<file path="config.mk">
export PLATFORM = asap7
export DESIGN_NAME = pipe_mem_stage
export DESIGN_NICKNAME = d
export VERILOG_FILES = /design/src/rtl/pipe_mem_stage.sv
export SDC_FILE = /design/constraint.sdc
export NUM_CORES = 1
export LEC_CHECK = 0
export BUFFER_PORTS_ARGS = -buffer_cell BUFx4_ASAP7_75t_R
export CORE_MARGIN = 1.2
export CORE_UTILIZATION = 61
export CORNER = TC
export DETAILED_ROUTE_END_ITERATION = 6
export PLACE_DENSITY = 0.9
export SYNTH_ARGS = -nofsm -noshare
export SYNTH_HDL_FRONTEND = slang
export SYNTH_SLANG_ARGS = --single-unit
</file>
<file path="constraint.sdc">
# times in ps, capacitances in fF
create_clock -name clk -period 535 [get_ports clk]
set_input_delay 107 -clock clk [delete_from_list [all_inputs] [get_ports clk]]
set_output_delay 107 -clock clk [all_outputs]
set_load 10 [all_outputs]
</file>
<file path="src/rtl/pipe_mem_stage.sv">
// pipe_mem_stage
//   Execute -> memory pipeline register with a valid/ready handshake, an
//   optional 1-entry skid buffer, a synchronous flush and a saturating
//   stall-cycle counter. Back-pressure from the memory stage never drops an
//   entry. With the skid buffer present the stage accepts a new entry every
//   cycle, and in_ready has no combinational path from out_ready.
//
// Ports
//   clk, reset (async, active-low), flush (sync kill of held + incoming)
//   in_valid/in_ready                execute-side handshake
//   *_e                              execute-stage payload fields
//   out_valid/out_ready              memory-side handshake
//   *_m                              held payload; write enables gated by out_valid
//   stall_cnt                        cycles with out_valid & !out_ready (saturating)
module pipe_mem_stage #(
  parameter int XLEN    = 32,
  parameter int RD_W    = 5,
  parameter int SRC_W   = 2,
  parameter int CNT_W   = 16,
  parameter int SKID_EN = 1
) (
  input  logic             clk,
  input  logic             reset,
  input  logic             flush,
  input  logic             in_valid,
  output logic             in_ready,
  input  logic             reg_write_e,
  input  logic [SRC_W-1:0] result_src_e,
  input  logic             mem_write_e,
  input  logic [XLEN-1:0]  alu_result_e,
  input  logic [XLEN-1:0]  wdata_e,
  input  logic [RD_W-1:0]  rd_e,
  input  logic [XLEN-1:0]  pc_plus4_e,
  output logic             out_valid,
  input  logic             out_ready,
  output logic             reg_write_m,
  output logic             mem_write_m,
  output logic [SRC_W-1:0] result_src_m,
  output logic [XLEN-1:0]  alu_result_m,
  output logic [XLEN-1:0]  wdata_m,
  output logic [RD_W-1:0]  rd_m,
  output logic [XLEN-1:0]  pc_plus4_m,
  output logic [CNT_W-1:0] stall_cnt
);

  // Payload packed as {reg_write, mem_write, result_src, alu, wdata, rd, pc+4}
  localparam int PW = 2 + SRC_W + 3 * XLEN + RD_W;
  localparam logic [CNT_W-1:0] CNT_MAX = '1;

  logic [PW-1:0]    in_pl;
  logic             main_valid_reg, main_valid_next;
  logic [PW-1:0]    main_pl_reg, main_pl_next;
  logic             skid_valid_reg, skid_valid_next;
  logic [PW-1:0]    skid_pl_reg, skid_pl_next;
  logic [CNT_W-1:0] stall_cnt_reg, stall_cnt_next;
  logic             in_fire, out_fire;
  logic             reg_write_h, mem_write_h;

  assign in_pl = {reg_write_e, mem_write_e, result_src_e, alu_result_e, wdata_e, rd_e, pc_plus4_e};

  generate
    if (SKID_EN != 0) begin : g_skid
      // Ready depends only on flops: the skid slot absorbs the one entry that
      // may arrive in the cycle the memory stage stalls.
      assign in_ready = !skid_valid_reg;
    end else begin : g_noskid
      assign in_ready = !main_valid_reg | out_ready;
    end
  endgenerate

  assign in_fire  = in_valid & in_ready;
  assign out_fire = main_valid_reg & out_ready;

  always_comb begin
    main_valid_next = main_valid_reg;
    main_pl_next    = main_pl_reg;
    skid_valid_next = skid_valid_reg;
    skid_pl_next    = skid_pl_reg;
    stall_cnt_next  = stall_cnt_reg;

    if (main_valid_reg && !out_ready && (stall_cnt_reg != CNT_MAX)) begin
      stall_cnt_next = stall_cnt_reg + 1'b1;
    end

    if (flush) begin
      // Payload flops keep stale data; only the valid bits matter.
      main_valid_next = 1'b0;
      skid_valid_next = 1'b0;
    end else if (!main_valid_reg || out_fire) begin
      if (skid_valid_reg) begin
        // Oldest entry (skid) moves forward first to preserve order.
        main_valid_next = 1'b1;
        main_pl_next    = skid_pl_reg;
        skid_valid_next = in_fire;
        if (in_fire) begin
          skid_pl_next = in_pl;
        end
      end else begin
        main_valid_next = in_fire;
        if (in_fire) begin
          main_pl_next = in_pl;
        end
      end
    end else if ((SKID_EN != 0) && in_fire) begin
      // Main is stalled: park the new entry, main stays untouched.
      skid_valid_next = 1'b1;
      skid_pl_next    = in_pl;
    end
  end

  always_ff @(posedge clk or negedge reset) begin
    if (!reset) begin
      main_valid_reg <= 1'b0;
      main_pl_reg    <= '0;
      skid_valid_reg <= 1'b0;
      skid_pl_reg    <= '0;
      stall_cnt_reg  <= '0;
    end else begin
      main_valid_reg <= main_valid_next;
      main_pl_reg    <= main_pl_next;
      skid_valid_reg <= skid_valid_next;
      skid_pl_reg    <= skid_pl_next;
      stall_cnt_reg  <= stall_cnt_next;
    end
  end

  assign {reg_write_h, mem_write_h, result_src_m, alu_result_m, wdata_m, rd_m, pc_plus4_m} = main_pl_reg;

  // Side-effect enables never leak out of bubbles or flushed slots.
  assign out_valid   = main_valid_reg;
  assign reg_write_m = reg_write_h & main_valid_reg;
  assign mem_write_m = mem_write_h & main_valid_reg;
  assign stall_cnt   = stall_cnt_reg;

endmodule

</file>
* Word-level counts from Yosys, hierarchy flattened *
Index checks and enable logic that the tools add are counted.

word-level totals
  bits of input ports = 110
  bits in registers = 228

operators by class
  muxes and demuxes = 12
  eq/ne operators = 2
  add/sub/neg operators = 1
  reductions and logical operators = 11
  bitwise logic cells = 5

operators with widths
  cell                     number
  $mux W105                5
  $add A16 B1 Y16 const B  1
  $ne A16 B16 Y1 const B   1
  $mux W1                  7
  $and A1 B1 Y1            4
  $reduce_bool A2 Y1       2
  $logic_not A1 Y1         3
  $reduce_and A3 Y1        1
  $reduce_bool A3 Y1       1
  $logic_and A1 B1 Y1      2
  $ne A2 B2 Y1 const B     1
  $reduce_and A2 Y1        1
  $logic_or A1 B1 Y1       1
  $not A1 Y1               1

* Depth between registers and ports, before layout *
Gate-level depths: netlist (run 1).

  depth in word-level cells = 5
  mapped depth = 6

* Worst setup path before layout (run 1) *
Ideal clock, no wire load.

  kind = input port to flip-flop
  start = input out_ready
  end = register stall_cnt_reg[9] (netlist: stall_cnt[9])
  buffers on the path = 0
  setup time = 28.4 ps
  data arrival time = 274.1 ps
  stages on the path = 4
  required time = 506.6 ps
  slack = 232.4 ps
  cells stage by stage = OR5x1 -> OR2x2 -> OR5x1 -> AOI22x1

on the way
  cells in the longest elaborated chain, start to end = 3

RTL lines
  element                            line  RTL
  start, declared                    35    input logic out_ready,
  $logic_not A1 Y1                   81    if (main_valid_reg && !out_ready && (stall_cnt_reg != CNT_MAX)) begin
  $logic_and A1 B1 Y1 (2 in series)  81
  end signal, assigned               123   stall_cnt_reg <= stall_cnt_next;
  end, declared                      55    logic [CNT_W-1:0] stall_cnt_reg, stall_cnt_next;

Every way passes these cells.
A chain may end at the register's enable or synchronous reset.

* Worst setup path in the final report (run 1) *
  start = register skid_valid_reg
  end = register skid_pl_reg[75]

on the way
  cells in the longest elaborated chain, start to end = 5

RTL lines
  element                  line  RTL
  start, declared          53    logic skid_valid_reg, skid_valid_next;
  start signal, assigned   121   skid_valid_reg <= skid_valid_next;
  $logic_not A1 Y1         65    assign in_ready = !skid_valid_reg;
  $and A1 B1 Y1            71    assign in_fire = in_valid & in_ready;
  $mux W105 (3 in series)  --
  end signal, assigned     122   skid_pl_reg <= skid_pl_next;
  end, declared            54    logic [PW-1:0] skid_pl_reg, skid_pl_next;

Several ways; a longest one is shown, not always the timed one. The select of a mux whose other input is x is not followed.

==> results of run 1 <==
==> worst paths after layout <==
kind / end / slack, ps / cells past startpoint
worst max-delay path: skid_pl_reg[75] / 115 / 5
worst min-delay path: main_pl_reg[36] / 6 / 1
worst min register to register: stall_cnt[15] / 63 / 1
worst max register to register: skid_pl_reg[75] / 115 / 5
min in group clk: out_valid / 27 / 2
max in group asynchronous: main_pl_reg[81] / 300 / 2
==> logic make-up after synthesis <==
| kind of cell | share of synthesized area |
|---|---|
| and+or+nand+nor | 0.1883 |
| other | 0.0002597 |
| buffers and inverters | 0.1126 |
| AOI/OAI and AO/OA | 0.1847 |
| xor gates and xnor gates | 0.001039 |
| DFF | 0.5131 |
==> metal layers <==
metal	vias to the layer above	part of all wire	track usage
M1	4171	-	-
M2	5978	0.34	0.2460
M3	816	0.48	0.2072
M4	159	0.12	0.03202
M5	0	0.057	0.03497
M6	0	0	0
M7	-	0	0
==> placed cells by master, fill, tap and decap left out, types with 2 or more instances in the layout <==
cell,netlist,routed
OA21x2,114,114
BUFx10,0,6
NOR2x1,217,217
OAI21x1,2,2
AO21x1,211,211
AND3x1,3,3
OR5x1,4,4
NOR3x1,2,2
OR2x2,6,6
AND5x1,2,2
INVx1,123,123
DFFASRHQNx1,228,228
OR4x1,4,4
OR3x1,5,5
BUFx8,0,33
BUFx6f,11,6
BUFx4,0,234
AOI21x1,3,3
NAND2x1,110,110
TIEHIx1,1,228
BUFx3,12,7
BUFx2,150,9
==> stage by stage <==
| stage | utilization | setup slack, ps |
|---|---|---|
| 6_report | 0.7537 | 115.2 |
| 4_1_cts | 0.7521 | 149.0 |
| 3_3_place_gp | 0.7246 | 154.5 |
| 5_1_grt | 0.7537 | 121.5 |
| 3_5_place_dp | 0.7246 | 150.3 |
| 2_1_floorplan | - | 232.4 |
==> power by group <==
| part | internal, W | switching (W) | leakage, nW | total (W) |
|---|---|---|---|---|
| logic | 0.000254 | 0.000342 | 86.5 | 0.000596 |
| clock network | 0.000256 | 0.000172 | 9.77 | 0.000428 |
| registers | 0.000608 | 0.000103 | 41.4 | 0.000711 |
==> cell usage after synthesis (5+ instances only) <==
| cell | number |
|---|---|
| BUFx2 | 150 |
| OR3x1 | 5 |
| OR2x2 | 6 |
| AO21x1 | 211 |
| OA21x2 | 114 |
| INVx1 | 123 |
| NOR2x1 | 217 |
| NAND2x1 | 110 |
| DFFASRHQNx1 | 228 |
| BUFx6f | 11 |
| BUFx3 | 12 |
==> layout make-up <==
| cell class | count | share of cell area |
|---|---|---|
| Sequential cell | 228 | 0.4284 |
| Multi-Input combinational cell | 689 | 0.3123 |
| Timing Repair Buffer | 248 | 0.1294 |
| Tie cell | 228 | 0.04943 |
| Clock buffer | 48 | 0.03642 |
| Inverter | 123 | 0.02667 |
| Tap cell | 120 | 0.01734 |
==> critical path: cells and delay by family (launching register included) <==
| family | cells | cell delay, ps |
|---|---|---|
| simple gates | 2 | 93 |
| compound gates | 1 | 30 |
| buf+inv | 2 | 124 |
| flops | 1 | 76 |
==> results_dict.tcl, run 1 <==
set metrics [dict create \
    synth_cell_type_count 25 \
    crit_path_max_incr_delay_ps 84 \
    cts.sinks 228 \
    drive_gt1_frac 0.2679 \
    io-pin-count 233 \
    insertion_delay_ps 97 \
    cts-buffers-inserted 27 \
    fin_area_um2 201.8 \
    cts-root-buf "BUFx4" \
    synth_warnings 1 \
    drtPass1Iterations 4 \
    synthArstFlopShare 1.000 \
    violations "slew limit" \
    dp_cells 1635 \
    path_class "reg -> reg" \
    post-route-drc-count 0 \
    p_per_area_nw_per_um2 8599 \
    yosysTopAreaCell "DFFASRHQNx1" \
    row_count 60 \
    cts_tree "built" \
    maxCapViolCount 0 \
    seq_area_um2 86.43 \
    crit_start "skid_valid_reg" \
    routedWlPerCell_um 1.888 \
    cp-end-kind "register" \
    dieArea_um2 361.6 \
    dpl.hpwl_um 2248 \
    worstPathCellList "BUFx3 > AND5x2 > BUFx10 > NOR2x1 > AO21x1" \
    skew_ps 7.491 \
    area_delta_synth_final_pct 19.78 \
    postCtsHoldBufs 0 \
    grt_pass1_wl_um 5161 \
    netlist_instances 1214 \
    m2_length_um 1082 \
    startpoint_type "register" \
    drt_iter0_markers 376 \
    drv_slew 12 \
    hp-class "in -> async" \
    period_minus_slack_ps 419.8 \
    finalSetupTns_ps 0 \
    fill_cells 1285 \
    fin_nets 1655 \
    setup_violations 0 \
    cts_resized 0 \
    slowest_stage "BUFx3" \
    port_buffers 232 \
    die_h_um 19.02 \
    vias 11120 \
    status "complete, but fails checks" \
    cp_data_arrival_time_ps 506 \
    rsz0062_at_grt "false" \
    synth_flop_cell "DFFASRHQNx1" \
    max_freq_mhz 2382 \
    crit_required_ps 621 \
    max-vdd-ir-drop_mv 6.006 \
    r2r-start "skid_valid_reg" \
    grt.overflow.total 0 \
    antenna_cells 0 \
    clkTransAtPathRegs_ps 16 \
    p_leak_nw 137.7 \
    htreeDepth 1 \
    viasPerCell 6.606 \
    gp_congestion 0.5379 \
    first_global_vias 10460 \
    dr_wl_m3_um 1521 \
    place_area_um2 194.0 \
    tightest_slew_ps 325.2 \
    clockBufferDepth 3 \
    seq_area_frac_synth 0.5131 \
    die_w_um 19.02 \
    core_um2 267.7 \
    hold_slack_ps 6.177 \
    gr-usage-all-layers 0.1051 \
    wl_m4_um 393 \
    synthTopCellsByArea "DFFASRHQNx1 (51%), NOR2x1 (11%), AO21x1 (11%)" \
    mappedNetlistArea_um2 168.4 \
    period_share 0.7847 \
    max-slew-margin-rel -0.01620 \
    wirelength_um 3180 \
    grt_max_degree 151 \
    final_cells 1684 \
    synth_top_area_share 0.5131 \
    path_max_fanout 116 \
    p_total_w 0.001735 \
    initial_utilization 0.6292 \
    multi_input_area_um2 63.01 \
    ant_nets 0 \
    final_hold_viol_count 0 \
    synth.ff_latch_count 228 \
    post-cts-setup-buffers 0 \
    syn-mean-instance-area_um2 0.1388 \
]
(Power assumes the default switching activity.)
==> run 2: changes to the inputs <==
--- a/config.mk
+++ b/config.mk
@@ -7,10 +7,10 @@
 export LEC_CHECK = 0
 export BUFFER_PORTS_ARGS = -buffer_cell BUFx4_ASAP7_75t_R
 export CORE_MARGIN = 1.2
-export CORE_UTILIZATION = 61
+export CORE_UTILIZATION = 57
 export CORNER = TC
 export DETAILED_ROUTE_END_ITERATION = 6
-export PLACE_DENSITY = 0.9
+export PLACE_DENSITY = 0.85
 export SYNTH_ARGS = -nofsm -noshare
 export SYNTH_HDL_FRONTEND = slang
 export SYNTH_SLANG_ARGS = --single-unit
==> constraint.sdc (replaced) <==
# times in ps, capacitances in fF
create_clock -name clk -period 440 [get_ports clk]
set_input_delay 88 -clock clk [delete_from_list [all_inputs] [get_ports clk]]
set_output_delay 88 -clock clk [all_outputs]
set_load 10 [all_outputs]
==> run 2 against run 1 <==
Against the previous run: the flow finishes with violations (hold timing); critical path type is now reg -> out; highest routed layer unchanged; first-iteration DRC count increased by 0.27%; setup slack got worse by 23 ps; clock power is 23% higher; largest power group unchanged; largest cell class unchanged.
==> results_dict.tcl, run 2 (synthesized netlist as in run 1, its figures left out) <==
set metrics [dict create \
    status "complete, but fails checks" \
    violations "hold timing" \
    initial_utilization 0.5785 \
    reg2reg_slack_ps 112 \
    cts_tree "built" \
    hp-class "in -> async" \
    ant_nets 0 \
    final_cell_mix "BUFx4 (234), DFFASRHQNx1 (228), TIEHIx1 (228)" \
    grt_max_degree 117 \
    finalSetupTns_ps 0 \
    p_per_area_nw_per_um2 10420 \
    period_minus_slack_ps 347.6 \
    rr_worst_depth 5 \
    wirelength_um 3218 \
    hold_slack_ps -2.193 \
    clockBufferDepth 3 \
    skew_ps 7.516 \
    crit_required_ps 352 \
    cp_data_arrival_time_ps 260 \
    dpl.hpwl_um 2335 \
    max-slew-margin-rel 0.2434 \
    antenna_cells 0 \
    cts-buffers-inserted 27 \
    row_count 63 \
    final_hold_viol_count 2 \
    post-route-util 0.6979 \
    insertion_delay_ps 99 \
    cts-root-buf "BUFx4" \
    p_leak_nw 139.5 \
    max_freq_mhz 2877 \
    tightest_slew_ps 242.1 \
    postCtsHoldBufs 1 \
    dieArea_um2 383.8 \
    cts_resized 0 \
    drv_slew 0 \
    clkTransAtPathRegs_ps 16 \
    startpoint_type "register" \
    drt_iter0_markers 377 \
    setup_violations 0 \
    cts.sinks 228 \
    cp-end-kind "output port" \
    grt_pass1_wl_um 5227 \
    post-cts-setup-buffers 0 \
    htreeDepth 1 \
    io-pin-count 233 \
    period_share 0.7899 \
    core_um2 291.2 \
    grt.overflow.total 0 \
    die_w_um 19.59 \
    routedWlPerCell_um 1.885 \
    max-vdd-ir-drop_mv 4.418 \
    fin_nets 1671 \
    vias 11100 \
    gr-usage-all-layers 0.1007 \
    port_buffers 232 \
    fill_cells 1478 \
    layout_commonest_cell "BUFx4" \
    maxCapViolCount 0 \
    r2r-start "out_valid" \
    first_global_vias 10560 \
    drive_gt1_frac 0.2758 \
    area_delta_synth_final_pct 20.64 \
    path_max_fanout 6 \
    die_h_um 19.59 \
    rsz0062_at_grt "false" \
    post-route-drc-count 0 \
    drtPass1Iterations 4 \
    gp_congestion 0.5458 \
    path_class "reg -> out" \
    viasPerCell 6.501 \
    crit_start "out_valid" \
]
==> run 2: worst max-delay path, cell delays in order, from the launching register on <==
cell and delay, ps:
DFFASRHQNx1 86, INVx1 30, BUFx4 43
==> run 2: layout make-up <==
type | count | area (µm²) | share of cell area
flip-flops and latches | 228 | 86.43 | 0.4253
clock inverters | 1 | 0.07290 | 0.0003587
well taps | 126 | 3.674 | 0.01808
repair buffers | 264 | 27.32 | 0.1345
inverters | 123 | 5.380 | 0.02647
tie cells | 228 | 9.973 | 0.04907
multi-input cells | 689 | 63.01 | 0.3101
clock buffers | 48 | 7.348 | 0.03616
==> run 2: final timing paths <==
path                                        end
worst max-delay path                  out_valid
worst min-delay path            skid_pl_reg[42]
worst max register to register  main_pl_reg[27]
worst min register to register    stall_cnt[15]
max in group asynchronous       main_pl_reg[53]
min in group clk                      out_valid
==> run 2: per-layer routing <==
layer,wire [µm],part of all wire,up-vias,GRT usage
M7,0,0,-,0
M1,-,-,4204,-
M5,211,0.066,0,0.03879
M2,1115,0.35,5974,0.2301
M4,329,0.10,187,0.02491
M6,0,0,0,0
M3,1562,0.49,732,0.2029
==> run 2: where the power goes <==
group          internal (W)  switching (W)  leakage (nW)
Clock              0.000312       0.000213          9.85
Sequential         0.000739       0.000126          41.4
Combinational      0.000311       0.000416          88.2
Total               0.00136       0.000755           139
==> run 2: stage by stage <==
stage	setup slack [ps]	total power [W]	std cells	cell area [µm²]	hold slack, ps
finish	92.43	0.002117	1707	203.2	-2.193
global route	81.45	0.002180	1707	203.2	0.5387
CTS	90.57	0.002124	1707	203.2	4.052
detailed placement	109.6	0.001602	1657	195.7	59.39
global placement	112.1	0.001592	1657	195.7	58.54
floorplan	138.4	0.001460	1441	178.4	56.32
==> run 3: changes to the inputs <==
--- a/config.mk
+++ b/config.mk
@@ -5,6 +5,7 @@
 export SDC_FILE = /design/constraint.sdc
 export NUM_CORES = 1
 export LEC_CHECK = 0
+export ABC_AREA = 1
 export BUFFER_PORTS_ARGS = -buffer_cell BUFx4_ASAP7_75t_R
 export CORE_MARGIN = 1.2
 export CORE_UTILIZATION = 57
==> constraint.sdc (replaced) <==
# times in ps, capacitances in fF
create_clock -name clk -period 320 [get_ports clk]
set_input_delay 64 -clock clk [delete_from_list [all_inputs] [get_ports clk]]
set_output_delay 64 -clock clk [all_outputs]
set_load 10 [all_outputs]
==> run 3 against run 2 <==
Against the previous run: the run ends with slew limit, setup timing unresolved; utilization increased by 2.1 points; global-route usage increased by 0.44 points; clock-buffer cell count decreased by 3; sequential power increased by 41%; power increased by 42%; register-to-register slack got worse by 220 ps; via count increased by 7.5%; setup slack got worse by 200 ps; highest routed layer is now M6.
==> results_dict.tcl, run 3 <==
set metrics [dict create \
    post-route-drc-count 0 \
    yosysMostFrequentCell "NOR2x1" \
    io-pin-count 233 \
    fin_ws_ps -106.4 \
    period_share 1.332 \
    die_h_um 19.80 \
    seq_area_um2 86.43 \
    yosysTopAreaCell "DFFASRHQNx1" \
    ant_nets 0 \
    antenna_cells 0 \
    row_count 63 \
    cts_tree "built" \
    insertion_delay_ps 98 \
    fin_area_um2 212.1 \
    seq_area_frac_synth 0.5010 \
    synthTopCellsByArea "DFFASRHQNx1 (50%), NOR2x1 (17%), AO21x1 (16%)" \
    final_hold_viol_count 0 \
    p_per_area_nw_per_um2 14160 \
    gp_congestion 0.5364 \
    grt_pass1_wl_um 5525 \
    path_class "reg -> reg" \
    drv_slew 110 \
    path_max_fanout 182 \
    p_total_w 0.003004 \
    first_global_vias 11280 \
    netlist_instances 1254 \
    m2_length_um 1188 \
    period_minus_slack_ps 426.4 \
    dr_wl_m3_um 1669 \
    initial_utilization 0.5851 \
    rr_worst_depth 5 \
    synth_top_area_share 0.5010 \
    p_leak_nw 143.9 \
    wirelength_um 3414 \
    drive_gt1_frac 0.2542 \
    routedWlPerCell_um 1.850 \
    max-slew-margin-rel -0.7101 \
    cp_data_arrival_time_ps 517 \
    crit_required_ps 411 \
    mappedNetlistArea_um2 172.5 \
    syn-mean-instance-area_um2 0.1376 \
    synth_cell_type_count 23 \
    cts-root-buf "BUFx4" \
    cts-buffers-inserted 26 \
    cts.sinks 228 \
    drt_iter0_markers 344 \
    drtPass1Iterations 4 \
    rsz0062_at_grt "false" \
    startpoint_type "register" \
    max_freq_mhz 2345 \
    gr-usage-all-layers 0.1050 \
    fill_cells 1414 \
    port_buffers 232 \
    max-vdd-ir-drop_mv 8.674 \
    tightest_slew_ps 547.2 \
    status "complete, but fails checks" \
    wl_m4_um 423 \
    area_delta_synth_final_pct 22.94 \
    vias 11920 \
    synth_flop_cell "DFFASRHQNx1" \
    final_cell_mix "NOR2x1 (341), AO21x1 (320), BUFx4 (233)" \
    synthTopCellsByCount "NOR2x1 (341), AO21x1 (320), DFFASRHQNx1 (228)" \
    violations "slew limit, setup timing" \
    die_w_um 19.80 \
    multi_input_area_um2 64.62 \
    htreeDepth 1 \
    setup_violations 63 \
    skew_ps 6.520 \
    dieArea_um2 391.9 \
    layout_commonest_cell "NOR2x1" \
    grt_max_degree 183 \
    grt.overflow.total 0 \
    dpl.hpwl_um 2335 \
    maxCapViolCount 0 \
    clockBufferDepth 3 \
    synthArstFlopShare 1.000 \
    synth_warnings 1 \
    clkTransAtPathRegs_ps 16 \
    viasPerCell 6.463 \
    synth.ff_latch_count 228 \
    fin_nets 1812 \
    cp-end-kind "register" \
    hp-class "in -> async" \
    place_area_um2 197.4 \
    core_um2 294.9 \
]
run 3: path summary, 6_finish.rpt:
path                            startpoint         endpoint  slack [ps]
max                         skid_valid_reg  main_pl_reg[59]        -106
min                                  reset  skid_pl_reg[51]           8
max reg2reg                 skid_valid_reg  main_pl_reg[59]        -106
min reg2reg                  stall_cnt[15]    stall_cnt[15]          62
max in group asynchronous            reset  main_pl_reg[89]         213
min in group clk           alu_result_e[8]  skid_pl_reg[77]          11
run 3: per-stage QoR:
step                hold WS, ps  utilization  cells  TNS (ps)  setup slack (ps)
CTS                       5.094       0.7193   1845         0             2.288
floorplan                 42.84            -   1481         0             20.76
global route              4.046       0.7194   1845         0             1.567
finish                    8.221       0.7194   1845     -4698            -106.4
global placement          56.75       0.6694   1689         0             35.93
detailed placement        56.74       0.6694   1689         0             30.46
run 3: area by class of cell:
| cell class | count | area share |
|---|---|---|
| clock buffer | 45 | 0.03079 |
| inverter | 129 | 0.02674 |
| multi-input combinational | 721 | 0.3046 |
| sequential | 228 | 0.4075 |
| tap | 126 | 0.01732 |
| tie | 228 | 0.04702 |
| timing repair buffer | 368 | 0.1660 |
run 3: what timing repair did:
action / in CTS / in global routing
endpoints found under the setup margin: 2 / 1
hold buffers: 109 / 0
hold endpoints to repair: 165 / 0
setup buffers: 2 / 0
gates resized for setup: 4 / 1
run 3: worst max-delay path, cell delays in order (launching register included):
cell,delay (ps)
DFFASRHQNx1,64
BUFx3,28
BUFx24,33
NOR2x1,64
AO21x1,35
AO21x1,24
run 3: logic make-up after synthesis:
family / synth area share
xor+xnor: 0.01116
simple gates: 0.1924
flops: 0.5010
buf+inv: 0.1242
compound gates: 0.1710
other cells: 0.0002535
run 3: power by group:
group,total (W),internal [W],switching [W]
clock,0.000659,0.000374,0.000285
combinational,0.00113,0.000475,0.000655
sequential,0.00122,0.00102,0.000193
run 3: per-layer routing:
metal,GRT usage,part of all wire,vias to the layer above
M1,-,-,4478
M2,0.2488,0.35,6443
M3,0.2147,0.49,846
M4,0.02815,0.12,155
M5,0.02424,0.037,2
M6,0,0.00088,0
M7,0,0,-
